Note: the PDK is modified. The flow below ran on IHP SG13G2 with a modified .lib file, in which the cells' delays, pin capacitances and power were randomly rescaled. The results are therefore not those of the original IHP SG13G2. The other PDK files (.lef, .gds, wire RC) are unchanged.

File: src/rtl/banked_data_memory.sv
// banked_data_memory
// Synchronous word memory with byte-enable writes, one-cycle registered reads
// and a read-valid strobe. After reset, a hardware sequence zero-fills every
// word before requests are accepted. Requests to an address at or above DEPTH
// report an address error instead of touching the array.
module banked_data_memory #(
    parameter int DATA_WIDTH = 16,
    parameter int ADDR_WIDTH = 8,
    parameter int DEPTH      = 256
) (
    input  logic                    clk,
    input  logic                    reset,
    input  logic [ADDR_WIDTH-1:0]   address,
    input  logic [DATA_WIDTH-1:0]   writeData,
    input  logic [DATA_WIDTH/8-1:0] byteEn,
    input  logic                    memRead,
    input  logic                    memWrite,
    output logic                    ready,
    output logic [DATA_WIDTH-1:0]   readData,
    output logic                    readValid,
    output logic                    addrError
);

    localparam int NB = DATA_WIDTH / 8;

    // The clear counter is one bit wider than the address so that
    // DEPTH == 2**ADDR_WIDTH still has a representable last index and limit.
    localparam logic [ADDR_WIDTH:0] CLR_LAST  = (ADDR_WIDTH + 1)'(DEPTH - 1);
    localparam logic [ADDR_WIDTH:0] ADDR_LIMIT = (ADDR_WIDTH + 1)'(DEPTH);

    typedef enum logic {
        S_CLEAR = 1'b0,
        S_IDLE  = 1'b1
    } state_t;

    state_t                  r_state;
    logic [ADDR_WIDTH:0]     r_clrAddr;
    logic                    r_ready;
    logic [DATA_WIDTH-1:0]   r_readData;
    logic                    r_readValid;
    logic                    r_addrError;
    logic [DATA_WIDTH-1:0]   r_mem [0:DEPTH-1];

    logic                    w_inRange;
    logic                    w_accept;
    logic [DATA_WIDTH-1:0]   w_oldWord;
    logic [DATA_WIDTH-1:0]   w_merged;

    assign w_inRange = ({1'b0, address} < ADDR_LIMIT);
    assign w_accept  = r_ready & (memRead | memWrite);

    // Old word at the request address overlaid with the enabled store bytes;
    // this is both the value written back and the write-first read result.
    always_comb begin
        w_oldWord = r_mem[address];
        w_merged  = w_oldWord;
        for (int i = 0; i < NB; i++) begin
            if (byteEn[i]) begin
                w_merged[8*i +: 8] = writeData[8*i +: 8];
            end
        end
    end

    // Control FSM: walks the clear counter, then services requests and
    // registers read data, read-valid and address-error flags.
    always_ff @(posedge clk or posedge reset) begin
        if (reset) begin
            r_state     <= S_CLEAR;
            r_clrAddr   <= '0;
            r_ready     <= 1'b0;
            r_readData  <= '0;
            r_readValid <= 1'b0;
            r_addrError <= 1'b0;
        end else if (r_state == S_CLEAR) begin
            r_readValid <= 1'b0;
            r_addrError <= 1'b0;
            if (r_clrAddr == CLR_LAST) begin
                r_state   <= S_IDLE;
                r_ready   <= 1'b1;
                r_clrAddr <= '0;
            end else begin
                r_clrAddr <= r_clrAddr + 1'b1;
            end
        end else begin
            r_readValid <= w_accept & memRead;
            r_addrError <= w_accept & ~w_inRange;
            if (w_accept & memRead) begin
                if (!w_inRange) begin
                    r_readData <= '0;
                end else if (memWrite) begin
                    r_readData <= w_merged;
                end else begin
                    r_readData <= w_oldWord;
                end
            end
        end
    end

    // Array write port: zero-fill during clear, merged store when idle.
    // Out-of-range stores are dropped here.
    always_ff @(posedge clk) begin
        if (r_state == S_CLEAR) begin
            r_mem[r_clrAddr[ADDR_WIDTH-1:0]] <= '0;
        end else if (w_accept & memWrite & w_inRange) begin
            r_mem[address] <= w_merged;
        end
    end

    assign ready     = r_ready;
    assign readData  = r_readData;
    assign readValid = r_readValid;
    assign addrError = r_addrError;

endmodule
File: config.mk
export PLATFORM = ihp-sg13g2
export DESIGN_NAME = banked_data_memory
export DESIGN_NICKNAME = d
export VERILOG_FILES = /design/src/rtl/banked_data_memory.sv
export SDC_FILE = /design/constraint.sdc
export NUM_CORES = 2
export LEC_CHECK = 0
export CORE_MARGIN = 20
export CORE_UTILIZATION = 35
export CTS_CLUSTER_DIAMETER = 60
export DETAILED_ROUTE_END_ITERATION = 10
export DONT_BUFFER_PORTS = 1
export LIB_FILES = /design/modified/sg13g2_stdcell_typ_1p20V_25C.lib
export PLACE_DENSITY = 0.58
export SLEW_MARGIN = 15
export SYNTH_ARGS = -nofsm -noshare
export SYNTH_HDL_FRONTEND = slang
export SYNTH_SLANG_ARGS = --single-unit
File: constraint.sdc
create_clock -name clk -period 2.4 [get_ports clk]
set_input_delay 0.48 -clock clk [delete_from_list [all_inputs] [get_ports clk]]
set_output_delay 0.48 -clock clk [all_outputs]
set_load 0.05 [all_outputs]
File: ihp-sg13g2_excerpts/config.mk
# Some lines of ihp-sg13g2/config.mk
# A value set with ?= is a default, which the design's own settings replace.
export DONT_USE_CELLS += \
sg13g2_lgcp_1 \
sg13g2_sighold \
sg13g2_slgcp_1 \
sg13g2_dfrbp_2
export CORE_MARGIN ?= 17.5
export PLACE_DENSITY ?= 0.65
export MIN_ROUTING_LAYER    ?= Metal2
export MAX_ROUTING_LAYER    ?= Metal5
File: ihp-sg13g2_excerpts/tech.lef
# Some lines of ihp-sg13g2/lef/sg13g2_tech.lef
LAYER Metal2
  TYPE ROUTING ;
  DIRECTION VERTICAL ;
  PITCH 0.48 ;
  WIDTH 0.20 ;
END Metal2
LAYER Metal3
  TYPE ROUTING ;
  DIRECTION HORIZONTAL ;
  PITCH 0.42 ;
  WIDTH 0.20 ;
END Metal3
LAYER Metal4
  TYPE ROUTING ;
  DIRECTION VERTICAL ;
  PITCH 0.48 ;
  WIDTH 0.20 ;
END Metal4
LAYER Metal5
  TYPE ROUTING ;
  DIRECTION HORIZONTAL ;
  PITCH 0.42 ;
  WIDTH 0.20 ;
END Metal5
# Some lines of ihp-sg13g2/lef/sg13g2_stdcell.lef
SITE CoreSite
  CLASS CORE ;
  SIZE 0.48 BY 3.78 ;
END CoreSite
File: ihp-sg13g2_excerpts/setRC.tcl
# Some lines of ihp-sg13g2/setRC.tcl
# Resistance in kohm and capacitance in pF, per um of wire. Final timing uses extracted values instead.
set_layer_rc -layer Metal2 -resistance 2.53519E-03 -capacitance 1.69121E-04
set_layer_rc -layer Metal3 -resistance 1.54329E-03 -capacitance 1.82832E-04
set_layer_rc -layer Metal4 -resistance 6.31424E-04 -capacitance 1.66454E-04
set_layer_rc -layer Metal5 -resistance 6.84051E-04 -capacitance 8.57431E-05
set_wire_rc -signal -resistance 2.07259E-03 -capacitance 1.73072E-04
set_wire_rc -clock -resistance 2.48603E-03 -capacitance 1.44812E-04
File: ihp-sg13g2_excerpts/modified/cells.lib
/* Modified .lib (not the original IHP SG13G2 values) */
/* An excerpt, not the whole library; the values are the modified ones that the flow read. Cells:
   for some kinds of gate, the type with the most instances after synthesis. Some cells of the worst
   setup path after layout are included. Some of that path's arcs have their delay table, with only
   the index points near the path's slews and loads. Of an arc's conditions, only those that set its
   delay on the path are kept. The other tables are samples, cut to their first index points. Other
   cells, attributes and tables are omitted. */
/* /design/modified/sg13g2_stdcell_typ_1p20V_25C.lib (modified) */
library (sg13g2_stdcell_typ_1p20V_25C) {
  delay_model : table_lookup;
  capacitive_load_unit (1,pf);
  leakage_power_unit : "1pW";
  time_unit : "1ns";
  voltage_unit : "1V";
  nom_voltage : 1.2;
  power_lut_template (POWER_7x7ds1) {
    variable_1 : input_transition_time;
    variable_2 : total_output_net_capacitance;
  }
  lu_table_template (TIMING_DELAY_7x7ds1) {
    variable_1 : input_net_transition;
    variable_2 : total_output_net_capacitance;
  }
  power_lut_template (passive_POWER_7x1ds1) {
    variable_1 : input_transition_time;
  }
  cell (sg13g2_a21oi_1) {
    area : 9.072;
    cell_leakage_power : 74.41;
    pin (Y) {
      direction : "output";
      function : "!((A1*A2)+B1)";
    }
    pin (A1) {
      direction : "input";
      capacitance : 0.00220016;
    }
    pin (A2) {
      direction : "input";
      capacitance : 0.00222613;
    }
    pin (B1) {
      direction : "input";
      capacitance : 0.00210115;
    }
  }
  cell (sg13g2_a21oi_2) {
    area : 14.5152;
    pin (Y) {
      direction : "output";
      function : "!((A1*A2)+B1)";
      timing () {
        related_pin : "B1";
        timing_sense : negative_unate;
        timing_type : combinational;
        when : "(A1 * !A2)";
        cell_rise (TIMING_DELAY_7x7ds1) {
          index_1 ("0.174, 0.3294");
          index_2 ("0.001, 0.0468");
          values ( \
            "0.0665585, 0.201995", \
            "0.0834153, 0.250828" \
          );
        }
      }
    }
    pin (A1) {
      direction : "input";
      capacitance : 0.00424352;
    }
    pin (A2) {
      direction : "input";
      capacitance : 0.0044386;
    }
    pin (B1) {
      direction : "input";
      capacitance : 0.00411728;
    }
  }
  cell (sg13g2_and2_1) {
    area : 9.072;
    cell_leakage_power : 108.712;
    pin (X) {
      direction : "output";
      function : "(A*B)";
      timing () {
        related_pin : "A";
        timing_sense : positive_unate;
        timing_type : combinational;
        cell_rise (TIMING_DELAY_7x7ds1) {
          index_1 ("0.0186, 0.0966");
          index_2 ("0.001, 0.0234, 0.039");
          values ( \
            "0.0556899, 0.113469, 0.150179", \
            "0.0827292, 0.141326, 0.177972" \
          );
        }
      }
    }
    pin (A) {
      direction : "input";
      capacitance : 0.00190692;
    }
    pin (B) {
      direction : "input";
      capacitance : 0.00190209;
    }
  }
  cell (sg13g2_buf_4) {
    area : 14.5152;
    pin (X) {
      direction : "output";
      function : "A";
      timing () {
        related_pin : "A";
        timing_sense : positive_unate;
        timing_type : combinational;
        cell_fall (TIMING_DELAY_7x7ds1) {
          index_1 ("0.0186, 0.0966, 0.174");
          index_2 ("0.001, 0.0936, 0.156");
          values ( \
            "0.0580735, 0.117781, 0.150715", \
            "0.0928559, 0.153501, 0.186581", \
            "0.115808, 0.178394, 0.211444" \
          );
        }
      }
    }
    pin (A) {
      direction : "input";
      capacitance : 0.00381321;
    }
  }
  cell (sg13g2_buf_8) {
    area : 23.5872;
    cell_leakage_power : 568.006;
    pin (X) {
      direction : "output";
      function : "A";
    }
    pin (A) {
      direction : "input";
      capacitance : 0.00882275;
    }
  }
  cell (sg13g2_dfrbpq_1) {
    area : 48.9888;
    cell_leakage_power : 403.308;
    pin (Q) {
      direction : "output";
      function : "IQ";
      timing () {
        related_pin : "CLK";
        timing_sense : non_unate;
        timing_type : rising_edge;
        cell_rise (TIMING_DELAY_7x7ds1) {
          index_1 ("0.0186, 0.0966");
          index_2 ("0.001, 0.0234, 0.039");
          values ( \
            "0.15006, 0.212694, 0.254277", \
            "0.186128, 0.249314, 0.291009" \
          );
        }
      }
    }
    pin (CLK) {
      direction : "input";
      capacitance : 0.00296356;
      internal_power () {
        rise_power (passive_POWER_7x1ds1) {
          index_1 ("0.0186, 0.0966");
          values ( \
            "0.00972118, 0.00938124" \
          );
        }
      }
    }
    pin (D) {
      direction : "input";
      capacitance : 0.00151899;
    }
    pin (RESET_B) {
      direction : "input";
      capacitance : 0.00544273;
    }
    ff (IQ,IQN) {
      clear : "RESET_B'";
      clocked_on : "CLK";
      next_state : "D";
    }
  }
  cell (sg13g2_inv_1) {
    area : 5.4432;
    cell_leakage_power : 52.9227;
    pin (Y) {
      direction : "output";
      function : "!(A)";
      timing () {
        related_pin : "A";
        timing_sense : negative_unate;
        timing_type : combinational;
        cell_fall (TIMING_DELAY_7x7ds1) {
          index_1 ("0.174, 0.3294, 0.6408");
          index_2 ("0.001, 0.0234");
          values ( \
            "0.0347807, 0.104808", \
            "0.044138, 0.13996", \
            "0.0569707, 0.191883" \
          );
        }
      }
    }
    pin (A) {
      direction : "input";
      capacitance : 0.00301082;
    }
  }
  cell (sg13g2_mux4_1) {
    area : 38.1024;
    cell_leakage_power : 302.234;
    pin (X) {
      direction : "output";
      function : "(A0*(!S0*!S1))+(A1*(S0*!S1))+(A2*(!S0*S1))+(A3*(S0*S1))";
      timing () {
        related_pin : "A0";
        timing_sense : positive_unate;
        timing_type : combinational;
        cell_rise (TIMING_DELAY_7x7ds1) {
          index_1 ("0.0186, 0.0966, 0.174");
          index_2 ("0.001, 0.0234");
          values ( \
            "0.098995, 0.156366", \
            "0.122721, 0.180189", \
            "0.142562, 0.200713" \
          );
        }
      }
      internal_power () {
        related_pin : "S1";
        rise_power (POWER_7x7ds1) {
          index_1 ("0.0186, 0.0966, 0.174");
          index_2 ("0.001, 0.0234, 0.039");
          values ( \
            "0.00423879, 0.00440933, 0.00443538", \
            "0.00440603, 0.00461259, 0.00462616", \
            "0.00456104, 0.00471727, 0.00475831" \
          );
        }
      }
    }
    pin (A0) {
      direction : "input";
      capacitance : 0.00255981;
    }
    pin (A1) {
      direction : "input";
      capacitance : 0.00253896;
    }
    pin (A2) {
      direction : "input";
      capacitance : 0.00255857;
    }
    pin (A3) {
      direction : "input";
      capacitance : 0.00261539;
    }
    pin (S0) {
      direction : "input";
      capacitance : 0.00758888;
    }
    pin (S1) {
      direction : "input";
      capacitance : 0.00461661;
    }
  }
  cell (sg13g2_nand2_1) {
    area : 7.2576;
    cell_leakage_power : 115.369;
    pin (Y) {
      direction : "output";
      function : "!(A*B)";
      timing () {
        related_pin : "B";
        timing_sense : negative_unate;
        timing_type : combinational;
        cell_rise (TIMING_DELAY_7x7ds1) {
          index_1 ("0.0186, 0.0966");
          index_2 ("0.001, 0.0234, 0.039, 0.0648");
          values ( \
            "0.0278031, 0.0947488, 0.140213, 0.21517", \
            "0.0548484, 0.140147, 0.186914, 0.262128" \
          );
        }
      }
    }
    pin (A) {
      direction : "input";
      capacitance : 0.00216445;
    }
    pin (B) {
      direction : "input";
      capacitance : 0.00223359;
    }
  }
  cell (sg13g2_nor2_1) {
    area : 7.2576;
    cell_leakage_power : 87.8989;
    pin (Y) {
      direction : "output";
      function : "!(A+B)";
      timing () {
        related_pin : "A";
        timing_sense : negative_unate;
        timing_type : combinational;
        cell_rise (TIMING_DELAY_7x7ds1) {
          index_1 ("0.0186, 0.0966, 0.174");
          index_2 ("0.001, 0.0234, 0.039");
          values ( \
            "0.0520154, 0.214417, 0.325743", \
            "0.0813571, 0.25301, 0.36471", \
            "0.0973003, 0.286683, 0.399808" \
          );
        }
      }
      internal_power () {
        related_pin : "B";
        rise_power (POWER_7x7ds1) {
          index_1 ("0.0186, 0.0966");
          index_2 ("0.001, 0.0234, 0.039");
          values ( \
            "0.0013741, 0.00163111, 0.00163265", \
            "0.00132278, 0.0014753, 0.00149715" \
          );
        }
      }
    }
    pin (A) {
      direction : "input";
      capacitance : 0.00240214;
    }
    pin (B) {
      direction : "input";
      capacitance : 0.00230606;
    }
  }
  cell (sg13g2_o21ai_1) {
    area : 9.072;
    cell_leakage_power : 98.7792;
    pin (Y) {
      direction : "output";
      function : "!((A1+A2)*B1)";
      timing () {
        related_pin : "A1";
        timing_sense : negative_unate;
        timing_type : combinational;
        cell_fall (TIMING_DELAY_7x7ds1) {
          index_1 ("0.0186, 0.0966, 0.174");
          index_2 ("0.001, 0.0234");
          values ( \
            "0.0352205, 0.107452", \
            "0.0556413, 0.134182", \
            "0.0683134, 0.156786" \
          );
        }
      }
    }
    pin (A1) {
      direction : "input";
      capacitance : 0.00354013;
    }
    pin (A2) {
      direction : "input";
      capacitance : 0.00350763;
    }
    pin (B1) {
      direction : "input";
      capacitance : 0.00337011;
    }
  }
  cell (sg13g2_or2_1) {
    area : 9.072;
    cell_leakage_power : 125.236;
    pin (X) {
      direction : "output";
      function : "(A+B)";
      timing () {
        related_pin : "A";
        timing_sense : positive_unate;
        timing_type : combinational;
        cell_rise (TIMING_DELAY_7x7ds1) {
          index_1 ("0.0186, 0.0966");
          index_2 ("0.001, 0.0234, 0.039");
          values ( \
            "0.047348, 0.102766, 0.13925", \
            "0.0785655, 0.134424, 0.170952" \
          );
        }
      }
    }
    pin (A) {
      direction : "input";
      capacitance : 0.00222187;
    }
    pin (B) {
      direction : "input";
      capacitance : 0.00206741;
    }
  }
  cell (sg13g2_tiehi) {
    area : 7.2576;
    cell_leakage_power : 69.0987;
    pin (L_HI) {
      direction : "output";
      function : "1";
    }
  }
  cell (sg13g2_xnor2_1) {
    area : 14.5152;
    cell_leakage_power : 241.511;
    pin (Y) {
      direction : "output";
      function : "!(A^B)";
      timing () {
        related_pin : "A";
        timing_sense : non_unate;
        timing_type : combinational;
        cell_rise (TIMING_DELAY_7x7ds1) {
          index_1 ("0.0186, 0.0966, 0.174");
          index_2 ("0.001, 0.0234, 0.039");
          values ( \
            "0.0565719, 0.193872, 0.287401", \
            "0.0852153, 0.227326, 0.321234", \
            "0.103009, 0.256222, 0.350941" \
          );
        }
      }
    }
    pin (A) {
      direction : "input";
      capacitance : 0.00500339;
    }
    pin (B) {
      direction : "input";
      capacitance : 0.0045286;
    }
  }
}
(results with the modified .lib)
# After elaboration in Yosys (flattened, before gate mapping)
# Memory sizes are Yosys's and may differ from the RTL's.
# Index checks and enable logic that the tools add are counted.
# Widths: inputs -> output; s select.
[op_classes] add_sub_neg=1 eq_ne=1 mux=14 n_bitwise=5 reduce_logical=3
[ops] operator="$mux 16" count=2
[ops] operator="$mux 8" count=3
[ops] operator="$reduce_or 16->1" count=1
[ops] operator="$add 9x1->9 const B" count=1
[ops] operator="$eq 9x8->1 const B" count=1
[ops] operator="$mux 9" count=1
[ops] operator="$mux 1" count=8
[ops] operator="$reduce_and 2->1" count=2
[ops] operator="$and 1x1->1" count=3
[ops] operator="$not 1->1" count=1
[ops] operator="$or 1x1->1" count=1
[word_totals] regBits=28 ramBits=4096 in_bits=30 out_inout_bits=19 word_cells=30 n_memories=1
[memory_table] memory="r_mem" words=256 word_bits=16 rd=1 rd_clocked_by_memory_dff=0 write_ports=1 line_no="42" text="logic [DATA_WIDTH-1:0] r_mem [0:DEPTH-1];"

# Depth between registers and ports, before layout
[logic_depth] word_depth=8 ltp_mapped=18 ltp_nobuf=9

# Worst setup path before layout
# Ideal clock, no wire load.
[synth_path] path_kind="input to register" from="input address[2]" to="memory r_mem[0][9]" setup_time_ns=0.116 arrival_time_ns=1.890 required_time_ns=2.284 slack_ns=0.394 cell_stages=16 path_buffers=9 path_cell_list="buf_16 > buf_16 > buf_16 > buf_16 > buf_8 > buf_8 > mux4_1 > mux4_1 > a22oi_1 > a21oi_1 > or4_1 > a22oi_1 > buf_4 > buf_8 > buf_8 > a21oi_1"
[synth_between] elab_chain_len=3 word_cells_on_any_way=4 classes_between="mux (3); memory (1)"
[synth_lines] item="start, declared" line_no="13" text="input logic [ADDR_WIDTH-1:0] address,"
[synth_lines] item="$mem_v2 256x16"
[synth_lines] item="$mux 8" line_no="58" text="if (byteEn[i]) begin"
[synth_lines] item="$mux 16 (no source line)"
[synth_lines] item="end, declared" line_no="42"
# Parallel ways exist; a longest one is shown, timed or not.

# Final worst setup path
[layout_path] from="input address[5]" to="register r_readData[11], in the netlist readData[11]"
[layout_between] elab_chain_len=3
[layout_lines] item="$mem_v2 256x16 *"
[layout_lines] item="$mux 8" line_no="58"
[layout_lines] item="$mux 16 *" line_no="90" text="end else if (memWrite) begin"
[layout_lines] item="end signal, assigned" line_no="91" text="r_readData <= w_merged;"
[layout_lines] item="end signal, assigned" line_no="93" text="r_readData <= w_oldWord;"
[layout_lines] item="end, declared" line_no="39" text="logic [DATA_WIDTH-1:0] r_readData;"
# Mark *: on every way between the ends. The rest lies on a longest branch, timed or not.
# A chain may end at the register's enable or synchronous reset.

# Use of the excerpt's cells after synthesis
[synth_cells_by_type] cell_type="dfrbpq_1" count=4124 area_um2=202029.8
[synth_cells_by_type] cell_type="nor2_1" count=2954 area_um2=21439.0
[synth_cells_by_type] cell_type="a21oi_1" count=2196 area_um2=19922.1
[synth_cells_by_type] cell_type="nand2_1" count=1974 area_um2=14326.5
[synth_cells_by_type] cell_type="o21ai_1" count=1728 area_um2=15676.4
[synth_cells_by_type] cell_type="mux4_1" count=1094 area_um2=41684.0
[synth_cells_by_type] cell_type="buf_8" count=746 area_um2=17596.1
[synth_cells_by_type] cell_type="buf_4" count=585 area_um2=8491.4
[synth_cells_by_type] cell_type="a21oi_2" count=461 area_um2=6691.5
[synth_cells_by_type] cell_type="and2_1" count=41 area_um2=372.0
[synth_cells_by_type] cell_type="inv_1" count=35 area_um2=190.5
[synth_cells_by_type] cell_type="or2_1" count=28 area_um2=254.0
[synth_cells_by_type] cell_type="xnor2_1" count=8 area_um2=116.1
[synth_cells_by_type] cell_type="tiehi" count=1 area_um2=7.3
[synth_cells_by_type] cell_type="types not in the excerpt (25)" count=1728 area_um2=22865.7
[synth_cells_by_type] cell_type="all cells" count=17703 area_um2=371662.3

# Slew, load and delay along the final worst setup path
# Loads are pin plus wire capacitance. Wire resistance can move a delay away from a plain table lookup.
[layout_launch] path_kind="input to register" port_arrival_ns=0.4800
[layout_arcs] cell_type="buf_8" pins="A -> X" edge_in_out="rise -> rise" wire_delay_in_ns=0.0075 input_transition_ns=0.0150 load_pF=0.1207 arc_delay_ns=0.0824
[layout_arcs] cell_type="buf_1" pins="A -> X" edge_in_out="rise -> rise" wire_delay_in_ns=0.0124 input_transition_ns=0.0714 load_pF=0.0366 arc_delay_ns=0.1624
[layout_arcs] cell_type="buf_1" pins="A -> X" edge_in_out="rise -> rise" wire_delay_in_ns=0.0003 input_transition_ns=0.1440 load_pF=0.0995 arc_delay_ns=0.3427
[layout_arcs] cell_type="buf_1" pins="A -> X" edge_in_out="rise -> rise" wire_delay_in_ns=0.0055 input_transition_ns=0.3775 load_pF=0.0550 arc_delay_ns=0.2757
[layout_arcs] cell_type="inv_1" pins="A -> Y" edge_in_out="rise -> fall" wire_delay_in_ns=0.0020 input_transition_ns=0.2134 load_pF=0.0096 arc_delay_ns=0.0666
[layout_arcs] cell_type="buf_4" pins="A -> X" edge_in_out="fall -> fall" wire_delay_in_ns=0.0000 input_transition_ns=0.0480 load_pF=0.0454 arc_delay_ns=0.0994
[layout_arcs] cell_type="buf_8" pins="A -> X" edge_in_out="fall -> fall" wire_delay_in_ns=0.0013 input_transition_ns=0.0452 load_pF=0.0596 arc_delay_ns=0.0882
[layout_arcs] cell_type="nand2_1" pins="B -> Y" edge_in_out="fall -> rise" wire_delay_in_ns=0.0038 input_transition_ns=0.0356 load_pF=0.0241 arc_delay_ns=0.1064
[layout_arcs] cell_type="buf_8" pins="A -> X" edge_in_out="rise -> rise" wire_delay_in_ns=0.0003 input_transition_ns=0.1206 load_pF=0.0911 arc_delay_ns=0.1236
[layout_arcs] cell_type="o21ai_1" pins="A1 -> Y" edge_in_out="rise -> fall" wire_delay_in_ns=0.0097 input_transition_ns=0.0591 load_pF=0.0080 arc_delay_ns=0.0693
[layout_arcs] cell_type="a21o_1" pins="B1 -> X" edge_in_out="fall -> fall" wire_delay_in_ns=0.0001 input_transition_ns=0.0541 load_pF=0.0367 arc_delay_ns=0.1634
[layout_arcs] cell_type="a221oi_1" pins="A1 -> Y" edge_in_out="fall -> rise" wire_delay_in_ns=0.0018 input_transition_ns=0.1021 load_pF=0.0130 arc_delay_ns=0.2010
[layout_arcs] cell_type="[... 2 more ...]"
[layout_arcs] cell_type="a21oi_2" pins="B1 -> Y" edge_in_out="fall -> rise" wire_delay_in_ns=0.0006 input_transition_ns=0.1833 load_pF=0.0172 arc_delay_ns=0.1159
[layout_arcs] cell_type="buf_1" pins="A -> X" edge_in_out="rise -> rise" wire_delay_in_ns=0.0004 input_transition_ns=0.0943 load_pF=0.0052 arc_delay_ns=0.0878
[layout_arcs] cell_type="buf_1" pins="A -> X" edge_in_out="rise -> rise" wire_delay_in_ns=0.0001 input_transition_ns=0.0308 load_pF=0.0041 arc_delay_ns=0.0595
[layout_arcs] cell_type="buf_1" pins="A -> X" edge_in_out="rise -> rise" wire_delay_in_ns=0.0000 input_transition_ns=0.0249 load_pF=0.0036 arc_delay_ns=0.0558
[layout_arcs] cell_type="buf_1" pins="A -> X" edge_in_out="rise -> rise" wire_delay_in_ns=0.0000 input_transition_ns=0.0229 load_pF=0.0040 arc_delay_ns=0.0562
[layout_arcs] cell_type="buf_1" pins="A -> X" edge_in_out="rise -> rise" wire_delay_in_ns=0.0000 input_transition_ns=0.0244 load_pF=0.0040 arc_delay_ns=0.0567
[layout_arcs] cell_type="buf_1" pins="A -> X" edge_in_out="rise -> rise" wire_delay_in_ns=0.0000 input_transition_ns=0.0243 load_pF=0.0038 arc_delay_ns=0.0562
[layout_arcs] cell_type="buf_1" pins="A -> X" edge_in_out="rise -> rise" wire_delay_in_ns=0.0000 input_transition_ns=0.0237 load_pF=0.0035 arc_delay_ns=0.0551
[layout_arcs] cell_type="buf_1" pins="A -> X" edge_in_out="rise -> rise" wire_delay_in_ns=0.0000 input_transition_ns=0.0226 load_pF=0.0038 arc_delay_ns=0.0553
[layout_arcs] cell_type="buf_1" pins="A -> X" edge_in_out="rise -> rise" wire_delay_in_ns=0.0000 input_transition_ns=0.0234 load_pF=0.0046 arc_delay_ns=0.0580
[layout_arcs] cell_type="nand2_1" pins="B -> Y" edge_in_out="rise -> fall" wire_delay_in_ns=0.0001 input_transition_ns=0.0264 load_pF=0.0053 arc_delay_ns=0.0585
[layout_arcs] cell_type="a22oi_1" pins="B1 -> Y" edge_in_out="fall -> rise" wire_delay_in_ns=0.0000 input_transition_ns=0.0758 load_pF=0.0022 arc_delay_ns=0.0713
[layout_path_end] arrival_time_ns=3.3823 required_time_ns=2.8170 slack_ns=-0.5653

(results with the modified .lib)
==> results.yml <==
status:
  status: "finished with violations"
  violations: "max-fanout violations, negative setup slack"
power_and_ir_drop:
  max-vdd-ir-drop_mv: 25.8
  p_leak_nw: 46000
  power_density_nw_per_um2: 346
  total_power_mw: 160
routing:
  drtIter0Drc: 8479
  drt-pass1-iter-count: 7
  detail-route-antenna-nets: 0
  vias_per_cell: 6.04
  wl_per_cell_um: 36.2
  vias: 148000
  drt_wl_total_um: 889000
  drc_errors: 0
logic_synthesis:
  synth-seq-cells: 4124
  yosysTopAreaCell: "dfrbpq_1"
  yosys_warnings: 1
  syn-cell-area_um2: 372000
  ys_types: 39
  synth_seq_area_share_pct: 54.4
  yosys-top-cells-area: "dfrbpq_1 (54%), mux4_1 (11%), nor2_1 (5.8%), a21oi_1 (5.4%), buf_8 (4.7%)"
  synth_cells: 17700
  syn_avg_cell_area_um2: 21.0
  ys.flop_type: "dfrbpq_1"
  synth_top_area_share_pct: 54.4
timing:
  slew_violations: 0
  clock_skew_ns: 0.0297
  rsz0062_at_grt: "yes"
  setup_viol: 4106
  fin_crit_sh_pct: 124
  max_slew_margin_pct: 71.6
  worst_pin_slew_ns: 0.712
  hold_slack_ns: 0.224
  drv_fanout: 4
  max_freq_ghz: 0.337
  finalSetupTns_ns: -1459.75
  min_period_ns: 2.97
  hold_viol: 0
  setup_slack_ns: -0.565
worst_hold_path:
  hp-class: "in -> reg"
place:
  dpl_cell_area_um2: 414000
  port_buffers: 0
  pre_cts_ws_ns: -3.94
  globalplace.congestion: 0.488
  placedCellCount: 23400
  dp_hpwl_um: 681000
global_route:
  grt_pass1_vias: 150000
  antenna_found_initial: 43
  grt_pass1_wl_um: 1260000
  grt_overflow: 0
  grt_usage_pct: 9.67
  grt_max_degree: 195
setup_path:
  r2r_cells: 14
  worstPathRequired_ns: 2.82
  r2r-start: "r_state$_DFF_PP0_"
  worstReg2RegEnd: "r_mem[162][12]$_DFFE_PP_"
  crit_arrival_ns: 3.38
  path_max_fanout: 8
  cp-start-kind: "input pin"
  crit_start: "address[5]"
  endpoint: "readData[11]$_DFFE_PP0P_"
  regToRegSetupSlack_ns: 0.04
  cp-end-kind: "flop"
  critical_path_class: "in -> reg"
clocking:
  cts_buffers: 759
  cts.sink_count: 4124
  cts_tree: "built"
  clk_latency_ns: 0.54
  root_buffer: "buf_16"
  cts_buffer_depth: 5
  path_clk_slew_ns: 0.02
  htreeDepth: 7
floorplan:
  die_y_um: 1070
  coreArea_um2: 1060000
  floorplan.initialDensity_pct: 35.2
  die_area_um2: 1150000
  num_rows: 271
  fp.dieW_um: 1070
  num_io_pins: 49
  taps: 0
cells_and_area:
  area_growth_pct: 24.6
  final_area_um2: 463000
  final_cells: 24500
  nNetsFinal: 24300
  post-route-util_pct: 43.9
  drive_gt1_share_pct: 19.2
flow_run:
  cap_viol_max_count: 0
## Yosys cell counts, types with 41 or more instances
master / n
a22oi_1: 79
buf_1: 280
nor2_1: 2954
a21oi_1: 2196
a221oi_1: 67
mux4_1: 1094
buf_4: 585
a21oi_2: 461
nand2b_1: 148
mux2_1: 182
buf_8: 746
o21ai_1: 1728
nand3_1: 77
nor3_1: 46
and2_1: 41
dfrbpq_1: 4124
buf_16: 145
buf_2: 587
nand2_1: 1974
## area by class of cell
type | count | area, µm²
diodes | 15 | 81.6
clock buffers | 840 | 37600
clock inverters | 158 | 1030
fillers | 60100 | 592000
inverters | 38 | 212
multi-input cells | 11200 | 132000
flip-flops and latches | 4124 | 202000
tie cells | 4097 | 29700
repair buffers | 4069 | 60500
## cells in the final DEF (no fill, tap or decap), types with 123 or more instances in the layout
| cell | count |
|---|---|
| o21ai_1 | 1728 |
| buf_2 | 825 |
| buf_16 | 989 |
| nand2b_1 | 148 |
| buf_1 | 1177 |
| mux4_1 | 1094 |
| nand2_1 | 1969 |
| mux2_1 | 178 |
| a21oi_1 | 1770 |
| tiehi | 4096 |
| buf_4 | 874 |
| buf_8 | 1021 |
| a21oi_2 | 887 |
| nor2_1 | 2942 |
| dfrbpq_1 | 4124 |
| inv_1 | 123 |
## state kept, by name (all words and copies together) (netlist names)
| name | count |
|---|---|
| readValid | 1 |
| readData | 16 |
| r_mem | 4096 |
| r_state | 1 |
| ready | 1 |
| r_clrAddr | 9 |
## report_power, final
| group | total [mW] | internal [mW] | switching, mW |
|---|---|---|---|
| logic | 4.58 | 1.92 | 2.66 |
| clock network | 73.5 | 48.8 | 24.6 |
| registers | 82.0 | 82.0 | 0 |
## critical path, cell delays in order
cell and delay, ns:
buf_8 0.08, buf_1 0.16, buf_1 0.34, buf_1 0.28
inv_1 0.07, buf_4 0.10, buf_8 0.09, nand2_1 0.11
buf_8 0.12, o21ai_1 0.07, a21o_1 0.16, a221oi_1 0.20
buf_2 0.12, nand3_1 0.17, a21oi_2 0.12, buf_1 0.09
buf_1 0.06, buf_1 0.06, buf_1 0.06, buf_1 0.06
buf_1 0.06, buf_1 0.06, buf_1 0.06, buf_1 0.06
nand2_1 0.06, a22oi_1 0.07
## layer usage
metal | GRT usage (%) | wire [µm]
Metal4 | 0.192 | 28500
Metal5 | 0.236 | 7780
Metal3 | 16.5 | 411000
Metal2 | 22.1 | 442000
## what timing repair did
action	in CTS	in global routing
hold endpoints to repair	16	1
pin swaps	19	37
setup buffers	67	97
hold buffers	21	2
endpoints found under the setup margin	4112	4112
resized for setup	628	434
## worst min path at each step
stage / start / endpoint / depth (start not counted)
6_report: address[7] / readData[12]$_DFFE_PP0P_ / 4
5_1_grt: byteEn[1] / readData[11]$_DFFE_PP0P_ / 3
4_1_cts: byteEn[1] / readData[15]$_DFFE_PP0P_ / 2
3_5_place_dp: r_mem[39][8]$_DFFE_PP_ / r_mem[39][8]$_DFFE_PP_ / 2
3_3_place_gp: r_clrAddr[8]$_DFFE_PP0N_ / r_clrAddr[8]$_DFFE_PP0N_ / 2
2_1_floorplan: r_clrAddr[8]$_DFFE_PP0N_ / r_clrAddr[8]$_DFFE_PP0N_ / 2
## kinds of logic after synthesis
| kind of cell | after synthesis | synth area share (%) |
|---|---|---|
| buffers and inverters | 2381 | 10.8 |
| DFF | 4124 | 54.4 |
| xor gates and xnor gates | 8 | 0.0312 |
| AOI/OAI and AO/OA | 4546 | 11.9 |
| and+or+nand+nor | 5366 | 10.8 |
| other | 2 | 0.00391 |
| muxes | 1276 | 12.1 |
Power figures use the tool's default switching activity.
